### src/rtl/uart_echo_responder.sv
// ============================================================================
// uart_echo_responder : buffers UART RX bytes in a FIFO and echoes them to TX
// Revision: 1.0
// ============================================================================
`default_nettype none

module uart_echo_responder #(
  parameter int DATA_WIDTH = 8,
  parameter int FIFO_DEPTH = 16,
  parameter int CNT_WIDTH  = 16
) (
  input  logic                           clk,
  input  logic                           rst,
  input  logic [DATA_WIDTH-1:0]          rx_data,
  input  logic                           rx_vld,
  input  logic                           rx_err,
  input  logic                           tx_rfd,
  output logic [DATA_WIDTH-1:0]          tx_data,
  output logic                           tx_vld,
  output logic [$clog2(FIFO_DEPTH)+1:0]  level,
  output logic [CNT_WIDTH-1:0]           drop_cnt,
  output logic [CNT_WIDTH-1:0]           err_cnt,
  output logic                           busy
);

  localparam int AW = $clog2(FIFO_DEPTH);
  localparam int PW = AW + 1;
  localparam int LW = AW + 2;

  typedef enum logic [0:0] {
    ST_EMPTY   = 1'b0,
    ST_PRESENT = 1'b1
  } state_t;

  state_t                 state_q, state_d;
  logic [DATA_WIDTH-1:0]  mem [FIFO_DEPTH];
  logic [PW-1:0]          wr_ptr_q, wr_ptr_d;
  logic [PW-1:0]          rd_ptr_q, rd_ptr_d;
  logic [PW-1:0]          count_d;
  logic [DATA_WIDTH-1:0]  tx_data_q, tx_data_d;
  logic [LW-1:0]          level_q, level_d;
  logic [CNT_WIDTH-1:0]   drop_cnt_q, drop_cnt_d;
  logic [CNT_WIDTH-1:0]   err_cnt_q, err_cnt_d;
  logic                   busy_q, busy_d;
  logic                   fifo_empty, fifo_full;
  logic                   wr_en, rd_en;

  // Full/empty come from pre-edge pointers, so a write while full is dropped
  // even if the output stage frees a slot in the same cycle.
  assign fifo_empty = (wr_ptr_q == rd_ptr_q);
  assign fifo_full  = (wr_ptr_q[AW-1:0] == rd_ptr_q[AW-1:0]) &&
                      (wr_ptr_q[AW] != rd_ptr_q[AW]);
  assign wr_en      = rx_vld && !rx_err && !fifo_full;

  always_comb begin
    state_d   = state_q;
    rd_en     = 1'b0;
    tx_data_d = tx_data_q;
    case (state_q)
      ST_EMPTY: begin
        if (!fifo_empty) begin
          rd_en   = 1'b1;
          state_d = ST_PRESENT;
        end
      end
      ST_PRESENT: begin
        if (tx_rfd) begin
          if (!fifo_empty) rd_en   = 1'b1;
          else             state_d = ST_EMPTY;
        end
      end
      default: state_d = ST_EMPTY;
    endcase
    if (rd_en) tx_data_d = mem[rd_ptr_q[AW-1:0]];
  end

  always_comb begin
    wr_ptr_d   = wr_ptr_q + PW'(wr_en);
    rd_ptr_d   = rd_ptr_q + PW'(rd_en);
    count_d    = wr_ptr_d - rd_ptr_d;
    level_d    = LW'(count_d) + LW'(state_d == ST_PRESENT);
    busy_d     = (state_d == ST_PRESENT) || (wr_ptr_d != rd_ptr_d);
    drop_cnt_d = drop_cnt_q;
    err_cnt_d  = err_cnt_q;
    // Both counters saturate rather than wrap.
    if (rx_vld && rx_err && (err_cnt_q != '1))
      err_cnt_d = err_cnt_q + 1'b1;
    if (rx_vld && !rx_err && fifo_full && (drop_cnt_q != '1))
      drop_cnt_d = drop_cnt_q + 1'b1;
  end

  always_ff @(posedge clk) begin
    if (rst) begin
      state_q    <= ST_EMPTY;
      wr_ptr_q   <= '0;
      rd_ptr_q   <= '0;
      tx_data_q  <= '0;
      level_q    <= '0;
      drop_cnt_q <= '0;
      err_cnt_q  <= '0;
      busy_q     <= 1'b0;
    end else begin
      state_q    <= state_d;
      wr_ptr_q   <= wr_ptr_d;
      rd_ptr_q   <= rd_ptr_d;
      tx_data_q  <= tx_data_d;
      level_q    <= level_d;
      drop_cnt_q <= drop_cnt_d;
      err_cnt_q  <= err_cnt_d;
      busy_q     <= busy_d;
    end
  end

  // Storage is deliberately not reset.
  always_ff @(posedge clk) begin
    if (wr_en && !rst) mem[wr_ptr_q[AW-1:0]] <= rx_data;
  end

  assign tx_data  = tx_data_q;
  assign tx_vld   = (state_q == ST_PRESENT);
  assign level    = level_q;
  assign drop_cnt = drop_cnt_q;
  assign err_cnt  = err_cnt_q;
  assign busy     = busy_q;

endmodule

`default_nettype wire

### config.mk
export PLATFORM = ihp-sg13g2
export DESIGN_NAME = uart_echo_responder
export DESIGN_NICKNAME = d
export VERILOG_FILES = /design/src/rtl/uart_echo_responder.sv
export SDC_FILE = /design/constraint.sdc
export NUM_CORES = 1
export LEC_CHECK = 0
export BUFFER_PORTS_ARGS = -buffer_cell sg13g2_buf_2
export CELL_PAD_IN_SITES_DETAIL_PLACEMENT = 1
export CELL_PAD_IN_SITES_GLOBAL_PLACEMENT = 2
export CORE_MARGIN = 20
export CORE_UTILIZATION = 40
export DETAILED_ROUTE_END_ITERATION = 7
export GPL_TIMING_DRIVEN = 0
export PLACE_DENSITY_LB_ADDON = 0.1
export SYNTH_ARGS = -nofsm -noshare
export SYNTH_HDL_FRONTEND = slang
export SYNTH_SLANG_ARGS = --single-unit
### constraint.sdc
create_clock -name clk -period 1.7 [get_ports clk]
set_input_delay 0.085 -clock clk [delete_from_list [all_inputs] [get_ports clk]]
set_output_delay 0.085 -clock clk [all_outputs]
set_load 0.1 [all_outputs]
* Word-level counts from Yosys, hierarchy flattened
Memories as Yosys holds them, arrays and structs flattened. A register that Yosys moved wholly into a read port is not among the register bits.
Index checks and enable logic that the tools add are counted.
** Operators by class
- Add/subtract/negate cells :: 6
- Multipliers :: 0
- Divide/modulo/power cells :: 0
- $lt $le $gt $ge :: 0
- Equality and inequality tests :: 6
- Shift operators :: 0
- Multiplexer cells :: 7
- Bitwise gates (word level) :: 1
- Reduce and logical (&&, ||, !) cells :: 12
** Operators by type and width (count)
- 16-bit by 1-bit adder with 16-bit output (second input constant) :: 2
- 16-bit inequality test (second input constant) :: 2
- 5-bit by 1-bit adder with 5-bit output :: 2
- 1-bit logical AND :: 8
- 5-bit by 1-bit adder with 6-bit output :: 1
- 5-bit equality test :: 1
- 1-bit two-way mux :: 5
- 5-bit inequality test :: 1
- 5-bit subtractor :: 1
- 4-bit equality test :: 1
- 1-bit case mux with 2 select lines :: 2
- 1-bit zero test :: 3
- 1-bit logical OR :: 1
- 1-bit inequality test :: 1
- 1-bit inverter :: 1
** Word-level totals
- Flip-flop bits (word level) :: 50
- Latch bits :: 0
- RAM bits :: 128
- ROM bits :: 0
- Input bits :: 13
- Output and inout bits :: 48
- Word-level logic and storage cells :: 40
- Memories :: 1
** Memory list
- mem :: words 16, bits a word 8, read ports 1, clocked after Yosys merged registers in 1, wr ports 1, line 36 : logic [DATA_WIDTH-1:0] mem [FIFO_DEPTH];

* Logic depth before layout (Yosys ltp)
Gate-level depths: netlist of the first run.
- Depth in word-level cells :: 7
- Mapped depth :: 13
- Mapped depth without buffers :: 9

* Worst setup path before layout of the first run
OpenSTA, ideal clock, no wires.
- Path type :: flip-flop to flip-flop
- Start point :: register state_q, in the netlist tx_vld
- End point :: register level_q[4], in the netlist level[4]
- Library setup time :: 0.122 ns
- Arrival time :: 1.760 ns
- Required time :: 1.578 ns
- Path slack :: -0.182 ns
- Stages on the path, launching flop included :: 11
- Buffers on the path :: 2
- Period minus slack after synthesis :: 1.882 ns
- Cell sequence :: dfrbpq_1 > nor2b_1 > buf_1 > a221oi_1 > nand4_1 > a221oi_1 > buf_2 > inv_2 > a221oi_1 > xnor2_1 > mux2_1
** On the way
- Longest elaborated chain between the ends :: 5
- Elaborated cells between the ends (all ways) :: 6
- Classes of those cells :: add/sub: 3; mux: 2; bitwise: 1
** RTL lines
- start, declared :: line 35 : state_t state_q, state_d;
- start signal, assigned :: line 103 : state_q <= state_d;
- 1-bit inverter
- 1-bit case mux with 2 select lines :: line 59 : case (state_q)
- 5-bit by 1-bit adder with 5-bit output :: line 79 : rd_ptr_d = rd_ptr_q + PW'(rd_en);
- 5-bit subtractor :: line 80 : count_d = wr_ptr_d - rd_ptr_d;
- 5-bit by 1-bit adder with 6-bit output * :: line 81 : level_d = LW'(count_d) + LW'(state_d == ST_PRESENT);
- end signal, assigned :: line 107 : level_q <= level_d;
- end, declared :: line 41 : logic [LW-1:0] level_q, level_d;
Every way passes the cells marked *; elsewhere a longest branch is shown, timed or not.
A chain may end at the register's enable or synchronous reset.

* Worst setup path after layout of the first run
- Start point :: register rd_ptr_q[2]
- End point :: register level_q[5], in the netlist level[5]
** On the way
- Longest elaborated chain between the ends :: 7
- Elaborated cells between the ends (all ways) :: 14
- Classes of those cells :: add/sub: 4; eq/ne: 2; mux: 5; reduce/logical: 3
** RTL lines
- start, declared :: line 38 : logic [PW-1:0] rd_ptr_q, rd_ptr_d;
- start signal, assigned :: line 105 : rd_ptr_q <= rd_ptr_d;
- 5-bit equality test or 4-bit equality test (tied branches) :: line 50, 51
- 1-bit two-way mux or 1-bit logical AND (tied branches) :: line 61, 68, 51
- 1-bit two-way mux or 1-bit zero test (tied branches) :: line 67, 53
- 1-bit case mux with 2 select lines or 1-bit logical AND (tied branches) :: line 59, 53
- 5-bit by 1-bit adder with 5-bit output, on equally long branches :: line 79, 78
- 5-bit subtractor :: line 80
- 5-bit by 1-bit adder with 6-bit output * :: line 81
Marks and branches as above.

==> qor.txt, run 1 <==
Avg Cell Area, Syn: 22.2 sq um
CP Class: flip-flop to flip-flop
Crit path DAT: 2210 ps
Yosys cell types: 38
Fin. max-slew vios: 0
Routability congestion estimate: 0.512
Final ANT Viol Nets: 0
Clock buffer depth: 3
Clock network fraction of design power: 30.4%
Final number of setup-violating endpoints: 15
Die Ht: 246 um
Leading register cell type out of synthesis: dfrbpq_1
Comb pwr share: 22.9%
Synth warn: 1
Worst-path maximum fanout: 8
# IOs: 61
Crit start category: flip-flop
Site Rows: 53
Switch share: 23.2%
Avg WL per Cell: 30.5 um
Starting Density: 41.1%
Share of layout cells above drive strength 1: 18.7%
Rel. slew slack: 83.0%
# Taps: 0
Register share of total power: 46.7%
Post-route cell area: 0.0215 sq mm
Seq cells post-synth: 186
DRC Markers: 0
Maxcap violations: 0
CTS tree: built
Post-synthesis cell count: 764
Cell Int Power: 0.0106 W
Clock Root Buffer: buf_8
GRT Total Usage: 7.67%
Clock insertion delay at the later pin of the skew report: 380 ps
Area growth from synthesis to layout: 27.2%
Max incr delay on CP: 230 ps
Post-Syn Area: 0.0169 sq mm
Launching point of the worst reg2reg path: rd_ptr_q[2]$_SDFF_PP0_
Non-filler cells, final: 1147
Fmax: 511 MHz
Area after DPL: 0.0190 sq mm
RSZ-0062 raised after global routing: true
Clock Skew: 12.2 ps
CTS sink cnt: 186
Vias per cell: 5.69
Routed WL: 35.0 mm
Clk slew on worst S/H paths: 30 ps
Worst Tran Pin Value: 427 ps
Detailed Route Iter0 Violations: 295
CP startpoint: rd_ptr_q[2]$_SDFF_PP0_
Largest net degree at the start of global routing: 17
Vias in the first global route: 7097
Worst min path class: input port to flip-flop
Crit path cell chain: buf_8, xnor2_1, buf_1, and4_1, buf_8, buf_8, buf_16, nand2_2, a221oi_1, xor2_1, nand4_1, a21oi_1, nor2b_1
Grt total ovfl: 0
Worst EP required: 1950 ps
Pre-Repair DR Iteration Count: 4
Top cell by count, worst path: buf_8
Vias post-DR: 6529
Final WS setup: -255 ps
Total core area: 0.0412 sq mm
Die ar.: 0.0604 sq mm
Pins over their fanout limit: 1
Outcome: complete, but fails checks
Critical-path top delay cell: xor2_1
Fin crit period: 1960 ps
Net switching power: 0.00321 W
Static Leakage: 1270 nW
Failing checks: fanout limit, setup timing
Input/output buffers: 51
Pre-CTS WS: -697 ps
Final worst-path cycle share: 115%
VDD IR max: 0.00990 V
Pwr dens: 643 mW/mm^2
H-Tree Depth: 5
NumNets Final: 1155
Fill cells: 2554
HP Start: rx_vld
DP Wirelength: 26.0 mm
Num CTS Buffers: 49
Initial antenna violation count: 0
Global-route wire length before repair: 52.8 mm
Final hold violations: 0
Antenna cell count: 0
Post-Place Cells: 1037
Register area share after synthesis: 53.8%
Die X: 246 um
Critical path capture point type: flip-flop
## final cells by class
| cell class | instances | area, sq um | share of cell area [%] |
|---|---|---|---|
| sequential | 186 | 9130 | 42.4 |
| multi-input combinational | 491 | 7210 | 33.5 |
| timing repair buffer | 152 | 1540 | 7.16 |
| clock buffer | 50 | 1510 | 7.02 |
| tie | 186 | 1350 | 6.27 |
| buffer | 64 | 680 | 3.16 |
| inverter | 12 | 67.1 | 0.312 |
| clock inverter | 6 | 32.7 | 0.152 |
## power groups by stage
stage	clock [W]	combinational [W]	sequential (W)
floorplan	0	0.00171	0.00695
global placement	0	0.00276	0.00651
detailed placement	0	0.00284	0.00651
CTS	0.00427	0.00306	0.00646
global route	0.00447	0.00340	0.00647
finish	0.00421	0.00317	0.00645
## sequential cells by signal, indices dropped and copies added (netlist names)
register,cells
mem,128
drop_cnt,16
err_cnt,16
tx_data,8
level,6
rd_ptr_q,5
wr_ptr_q,5
busy,1
tx_vld,1
## repair_timing
| action | 4_1_cts | 5_1_grt |
|---|---|---|
| setup buffers | 34 | 25 |
| resized for setup | 51 | 59 |
| pin swaps | 18 | 23 |
| setup endpoints to repair | 166 | 139 |
| gates cloned | 0 | 0 |
| hold endpoints to repair | 23 | 15 |
| hold buffers | 5 | 3 |
## logic make-up after synthesis
kind of cell | after synthesis | synth area share (%)
simple gates | 215 | 11.0
flops | 186 | 53.8
mux | 172 | 23.2
xor+xnor | 48 | 4.12
other cells | 1 | 0.0429
buf+inv | 86 | 4.34
compound gates | 56 | 3.48
## critical path, delay by kind of cell, from the launching register on
kind                   cells  cell delay [ps]
XOR/XNOR                   2              350
flip-flops                 1              190
buffers and inverters      5              410
AND/OR/NAND/NOR            4              530
AO/OA/AOI/OAI              2              350
## metal layers
layer,global-route usage [%],routed length (um),share of wire (%),up-vias
Metal1,-,-,-,3470
Metal2,20.2,20100,57,2992
Metal3,11.4,14200,40,65
Metal4,0,734,2.1,2
Metal5,0,3,0.0086,-
## synth_stat cells (5+ instances only)
cell type    n  area (sq um)
a21oi_1     24           218
a221oi_1     9           131
a22oi_1      5          54.2
and2_1       7          63.5
buf_1       60           435
buf_2        7          63.5
dfrbpq_1   186          9110
inv_1       11          59.9
mux2_1     132          2400
mux4_1      40          1520
nand2_1     48           348
nand2b_1     5          45.4
nand3_1     24           218
nand4_1     16           174
nor2_1      67           486
nor2b_1      7          63.5
nor3_1      14           127
o21ai_1     13           118
xnor2_1     26           377
xor2_1      22           319
## cells in the final DEF, fill, tap and decap left out, types with 7 or more instances in the layout
master	count
mux4_1	40
buf_2	81
a21oi_1	22
tiehi	186
nand4_1	16
nand2_1	40
nor2_1	59
buf_8	51
nor3_1	7
a221oi_1	9
mux2_1	132
nor3_2	8
nand3_1	24
dfrbpq_1	176
dfrbpq_2	10
buf_16	17
dlygate4sd3_1	8
o21ai_1	13
nor2_2	9
inv_1	17
nand2_2	12
xor2_1	22
buf_1	95
buf_4	14
xnor2_1	26
## metrics by stage
stage / power (W) / setup TNS (ps) / utilization, % / hold WS, ps
after global placement: 0.00927 / -16740 / 45.6 / 291
after CTS: 0.0138 / -811 / 51.1 / 0.325
after detailed placement: 0.00935 / -50850 / 46.2 / 299
final: 0.0138 / -1120 / 52.3 / 37.5
after global routing: 0.0143 / -5890 / 52.3 / 55.1
after floorplan: 0.00866 / -54.7 / - / 280
## final timing paths
check                              to  slack, ps  cells after the start
max               level[5]$_SDFF_PP0_       -260                     13
min          err_cnt[14]$_SDFFE_PP0P_         40                      4
max reg2reg       level[5]$_SDFF_PP0_       -260                     13
min reg2reg   tx_data[2]$_SDFFE_PP0P_        300                      2
No activity file was read; power rests on OpenSTA's default activity.
==> run 2: changes to the inputs <==
--- a/config.mk
+++ b/config.mk
@@ -8,11 +8,13 @@
 export BUFFER_PORTS_ARGS = -buffer_cell sg13g2_buf_2
 export CELL_PAD_IN_SITES_DETAIL_PLACEMENT = 1
 export CELL_PAD_IN_SITES_GLOBAL_PLACEMENT = 2
+export CORE_ASPECT_RATIO = 0.75
 export CORE_MARGIN = 20
 export CORE_UTILIZATION = 40
 export DETAILED_ROUTE_END_ITERATION = 7
 export GPL_TIMING_DRIVEN = 0
 export PLACE_DENSITY_LB_ADDON = 0.1
+export SLEW_MARGIN = 30
 export SYNTH_ARGS = -nofsm -noshare
 export SYNTH_HDL_FRONTEND = slang
 export SYNTH_SLANG_ARGS = --single-unit
==> qor.txt, run 2 (synthesis gave the netlist of run 1 again) <==
CTS tree: built
Initial antenna violation count: 0
Crit start category: flip-flop
Clock buffer depth: 3
Pins over their fanout limit: 1
CP Class: flip-flop to flip-flop
Share of layout cells above drive strength 1: 18.7%
Routed WL: 36.7 mm
Final ANT Viol Nets: 0
Crit path DAT: 2240 ps
Worst EP required: 1960 ps
Comb pwr share: 24.1%
Most frequent cells in the layout: 186 x tiehi, 172 x dfrbpq_1, 132 x mux2_1
Global-route wire length before repair: 54.6 mm
Failing checks: fanout limit, setup timing
Static Leakage: 1270 nW
Rel. slew slack: 84.0%
Area growth from synthesis to layout: 28.4%
Avg WL per Cell: 31.8 um
CTS sink cnt: 186
Commonest non-fill, non-tap cell in the layout: tiehi
NumNets Final: 1163
Fin crit period: 1980 ps
Vias post-DR: 6473
WP buf/inv: 5
Input/output buffers: 51
DR WL Metal3: 18.0 mm
Die ar.: 0.0605 sq mm
Setup TNS: -1080 ps
Grt total ovfl: 0
Top Metal Used: Metal5
Pre-Repair DR Iteration Count: 4
Antenna cell count: 0
Largest net degree at the start of global routing: 17
Starting Density: 41.0%
Clock network fraction of design power: 30.0%
Worst min path class: input port to flip-flop
VDD IR max: 0.0113 V
Worst R2R Path Depth: 14
Die Ht: 218 um
Num CTS Buffers: 49
Site Rows: 46
Top cell by count, worst path: buf_8
Critical path capture point type: flip-flop
CP delay by family, top: simple AND/OR/NAND/NOR gates
Final number of setup-violating endpoints: 4
H-Tree Depth: 5
Outcome: complete, but fails checks
Worst-path maximum fanout: 4
Fill cells: 2551
GRT Total Usage: 8.02%
Max incr delay on CP: 310 ps
Critical-path top delay cell: or4_1
RSZ-0062 raised after global routing: true
# IOs: 61
Clk slew on worst S/H paths: 30 ps
HP Start: rx_data[0]
Launching point of the worst reg2reg path: rd_ptr_q[2]$_SDFF_PP0_
Vias per cell: 5.60
Fmax: 504 MHz
Clock insertion delay at the later pin of the skew report: 380 ps
Pre-CTS WS: -791 ps
Routability congestion estimate: 0.484
Clock Skew: 11.1 ps
Final Power: 0.0141 W
Die X: 278 um
# Taps: 0
Cell Int Power: 0.0108 W
Final WS setup: -282 ps
Area after DPL: 0.0190 sq mm
Register share of total power: 45.9%
Final worst-path cycle share: 117%
DP Wirelength: 26.0 mm
Net switching power: 0.00330 W
Worst path depth: 14
Pwr dens: 647 mW/mm^2
Worst Hold Depth: 2
R2R Setup Slk: -280 ps
DRC Markers: 0
Max reg flops: 128
Crit path cell chain: buf_8, xnor2_1, buf_1, nand4_1, buf_4, buf_8, buf_8, mux2_1, a21oi_2, or4_1, nand2_2, or3_1, nand4_1, mux2_1
Clock Root Buffer: buf_8
Reg-to-Reg End: level[3]$_SDFF_PP0_
Hold Path End: mem[13][0]$_DFFE_PP_
Fin. max-slew vios: 0
Total core area: 0.0412 sq mm
Worst Tran Pin Value: 400 ps
Routed length on Metal2: 18.3 mm
Metal4 WL: 291 um
Final hold violations: 0
Maxcap violations: 0
Detailed Route Iter0 Violations: 208
Vias in the first global route: 7201
Final core utilization: 52.7%
Switch share: 23.4%
Post-route cell area: 0.0217 sq mm
run 2: cell types whose count changed in the layout (fill, tap and decap cells not counted), sizes merged:
cell and change:
dlygate4sd3 -2, buf +10
run 2: timing repair:
action,in CTS,in global routing
endpoints found under the setup margin,163,136
pin swaps,26,30
setup buffers,50,21
hold endpoints to repair,32,0
hold buffers,6,0
resized for setup,65,49
run 2: through the flow:
stage | instances | hold slack [ps]
2_1_floorplan | 949 | 280
3_3_place_gp | 1000 | 287
3_5_place_dp | 1037 | 292
4_1_cts | 1139 | 12.9
5_1_grt | 1155 | 1.53
6_report | 1155 | 27.9
run 2: worst max-delay path by stage:
stage	end	startpoint
after CTS	level[4]$_SDFF_PP0_	wr_ptr_q[2]$_SDFF_PP0_
final	level[3]$_SDFF_PP0_	rd_ptr_q[2]$_SDFF_PP0_
after detailed placement	tx_data[0]$_SDFFE_PP0P_	rd_ptr_q[2]$_SDFF_PP0_
after global routing	level[3]$_SDFF_PP0_	rd_ptr_q[2]$_SDFF_PP0_
after global placement	tx_data[0]$_SDFFE_PP0P_	rd_ptr_q[2]$_SDFF_PP0_
after floorplan	level[4]$_SDFF_PP0_	tx_vld$_SDFF_PP0_
run 2: routing by layer:
metal   vias to the layer above  GRT usage (%)
Metal5                        -              0
Metal4                        2         0.0142
Metal2                     2943           17.6
Metal3                       42           14.7
Metal1                     3486              -
run 2: worst reg2reg max path, delay by kind of cell, from the launching register on:
kind | cells | stage delay (ps)
buf+inv | 5 | 440
simple gates | 5 | 750
compound gates | 1 | 60
mux | 2 | 310
flops | 1 | 180
xor+xnor | 1 | 140
run 2: cell type report:
cell class	count	area (sq um)	area share, %
inverters	12	67.1	0.309
tie cells	186	1350	6.21
plain buffers	62	684	3.15
repair buffers	162	1750	8.05
clock buffers	50	1510	6.96
multi-input cells	491	7200	33.1
flip-flops and latches	186	9140	42.1
clock inverters	6	32.7	0.150
run 2: power by group through the flow:
stage	sequential, W	clock (W)	combinational, W
floorplan	0.00695	0	0.00171
global placement	0.00651	0	0.00280
finish	0.00646	0.00422	0.00339
CTS	0.00646	0.00428	0.00330
global route	0.00649	0.00448	0.00362
detailed placement	0.00651	0	0.00287
==> run 3: changes to the inputs <==
--- a/config.mk
+++ b/config.mk
@@ -8,8 +8,7 @@
 export BUFFER_PORTS_ARGS = -buffer_cell sg13g2_buf_2
 export CELL_PAD_IN_SITES_DETAIL_PLACEMENT = 1
 export CELL_PAD_IN_SITES_GLOBAL_PLACEMENT = 2
-export CORE_ASPECT_RATIO = 0.75
-export CORE_MARGIN = 20
+export CORE_ASPECT_RATIO = 1.1
 export CORE_UTILIZATION = 40
 export DETAILED_ROUTE_END_ITERATION = 7
 export GPL_TIMING_DRIVEN = 0
==> qor.txt, run 3 (synthesis gave the netlist of run 1 again) <==
Fin. max-slew vios: 0
DRC Markers: 0
GRT Total Usage: 8.30%
Num CTS Buffers: 49
Initial antenna violation count: 0
Worst Hold Depth: 4
Most frequent cells in the layout: 186 x tiehi, 171 x dfrbpq_1, 132 x mux2_1
H-Tree Depth: 5
Routed WL: 36.2 mm
Reg-to-Reg End: level[4]$_SDFF_PP0_
Clock Skew: 7.11 ps
Final worst-path cycle share: 111%
DP Wirelength: 25.7 mm
Clock Root Buffer: buf_8
Static Leakage: 1290 nW
Final ANT Viol Nets: 0
Vias in the first global route: 7209
Input/output buffers: 51
Worst EP required: 1960 ps
CTS sink cnt: 186
Max incr delay on CP: 190 ps
Area growth from synthesis to layout: 27.0%
Max reg flops: 128
# Taps: 0
R2R Setup Slk: -200 ps
Worst Tran Pin Value: 544 ps
Largest net degree at the start of global routing: 17
Fill cells: 2581
Starting Density: 40.8%
VDD IR max: 0.0134 V
Total core area: 0.0415 sq mm
Maxcap violations: 0
Pre-CTS WS: -656 ps
Critical-path top delay cell: dfrbpq_2
Worst-path maximum fanout: 8
Hold Path End: err_cnt[14]$_SDFFE_PP0P_
Pwr dens: 646 mW/mm^2
DR WL Metal3: 15.2 mm
WP buf/inv: 6
Die ar.: 0.0579 sq mm
Top Metal Used: Metal4
Pre-Repair DR Iteration Count: 4
Site Rows: 56
CP Class: flip-flop to flip-flop
Routability congestion estimate: 0.482
Fmax: 528 MHz
Antenna cell count: 0
Outcome: complete, but fails checks
Clock buffer depth: 3
Die Ht: 251 um
Routed length on Metal2: 20.4 mm
Share of layout cells above drive strength 1: 18.0%
RSZ-0062 raised after global routing: true
Global-route wire length before repair: 53.9 mm
CTS tree: built
Fin crit period: 1900 ps
Vias post-DR: 6588
Pins over their fanout limit: 1
Grt total ovfl: 0
Detailed Route Iter0 Violations: 225
Rel. slew slack: 78.3%
Launching point of the worst reg2reg path: wr_ptr_q[2]$_SDFF_PP0_
Commonest non-fill, non-tap cell in the layout: tiehi
Failing checks: fanout limit, setup timing
Final WS setup: -195 ps
Final number of setup-violating endpoints: 51
Avg WL per Cell: 31.4 um
Die X: 231 um
# IOs: 61
Worst min path class: input port to flip-flop
NumNets Final: 1160
Crit path cell chain: buf_8, xnor2_1, and4_1, buf_8, buf_16, buf_16, nand3_1, nand4_1, a221oi_1, buf_2, inv_2, a221oi_1, xnor2_1, mux2_1
Non-filler cells, final: 1153
Crit path DAT: 2150 ps
Final hold violations: 0
CP delay by family, top: buffers and inverters
Worst R2R Path Depth: 14
Metal4 WL: 562 um
Post-Place Cells: 1037
Crit start category: flip-flop
Clock insertion delay at the later pin of the skew report: 370 ps
Clk slew on worst S/H paths: 30 ps
Vias per cell: 5.71
Critical path capture point type: flip-flop
HP Start: rx_vld
==> run 3: cell count changes in the layout (fill, tap and decap cells not counted), moves of 2 or more <==
| cell | previous run | this run |
|---|---|---|
| buf_8 | 55 | 44 |
| buf_2 | 70 | 76 |
| buf_1 | 103 | 105 |
| buf_4 | 21 | 23 |
| nor4_1 | 1 | 3 |
| nor4_2 | 3 | 1 |
==> run 3: report_power, final <==
| part | total (W) | internal [W] | switching, W |
|---|---|---|---|
| Clock | 0.00423 | 0.00282 | 0.00141 |
| Combinational | 0.00318 | 0.00147 | 0.00171 |
| Sequential | 0.00646 | 0.00636 | 0.000108 |
| Total | 0.0139 | 0.0106 | 0.00323 |
==> run 3: stage by stage <==
| step | setup TNS (ps) | hold slack, ps | power, W | util [%] | instance area [sq um] |
|---|---|---|---|---|---|
| after floorplan | -54.7 | 280 | 0.00866 | - | 18300 |
| after global placement | -22920 | 293 | 0.00929 | 45.2 | 18800 |
| after detailed placement | -50480 | 301 | 0.00936 | 45.9 | 19000 |
| after CTS | -3220 | 11.0 | 0.0140 | 51.3 | 21300 |
| after global routing | -11770 | 19.6 | 0.0144 | 51.8 | 21500 |
| final | -2090 | 28.5 | 0.0139 | 51.8 | 21500 |
==> run 3: area by class of cell <==
cell class | count | area (sq um) | share of cell area [%]
Clock buffer | 51 | 1520 | 7.07
Clock inverter | 6 | 32.7 | 0.152
Sequential cell | 186 | 9140 | 42.5
Buffer | 64 | 650 | 3.02
Tie cell | 186 | 1350 | 6.28
Multi-Input combinational cell | 491 | 7160 | 33.3
Inverter | 12 | 67.1 | 0.312
Timing Repair Buffer | 157 | 1570 | 7.30
==> run 3: what timing repair did <==
| item | in CTS | in global routing |
|---|---|---|
| cloned | 0 | 0 |
| pin swaps | 29 | 31 |
| endpoints found under the setup margin | 161 | 139 |
| gates resized for setup | 61 | 29 |
| setup buffers | 50 | 21 |
| hold endpoints to repair | 33 | 0 |
| hold buffers | 6 | 0 |
==> run 3: how the worst max path moves through the flow <==
stage | from | to | cells past startpoint
floorplan | tx_vld$_SDFF_PP0_ | level[4]$_SDFF_PP0_ | 10
global placement | rd_ptr_q[2]$_SDFF_PP0_ | tx_data[3]$_SDFFE_PP0P_ | 7
detailed placement | wr_ptr_q[2]$_SDFF_PP0_ | level[4]$_SDFF_PP0_ | 15
CTS | rd_ptr_q[3]$_SDFF_PP0_ | level[4]$_SDFF_PP0_ | 14
global route | wr_ptr_q[2]$_SDFF_PP0_ | level[4]$_SDFF_PP0_ | 14
finish | wr_ptr_q[2]$_SDFF_PP0_ | level[4]$_SDFF_PP0_ | 14
==> run 3: worst min-delay path, delay by kind of cell <==
family	cells	cell delay, ps
AOI/OAI and AO/OA	1	70
buffers and inverters	1	80
and+or+nand+nor	2	130
==> run 3: metal layers <==
metal   up-vias  global-route usage, %
Metal3       72                   12.6
Metal4        0                      0
Metal1     3484                      -
Metal2     3032                   21.6
Metal5        -                      0
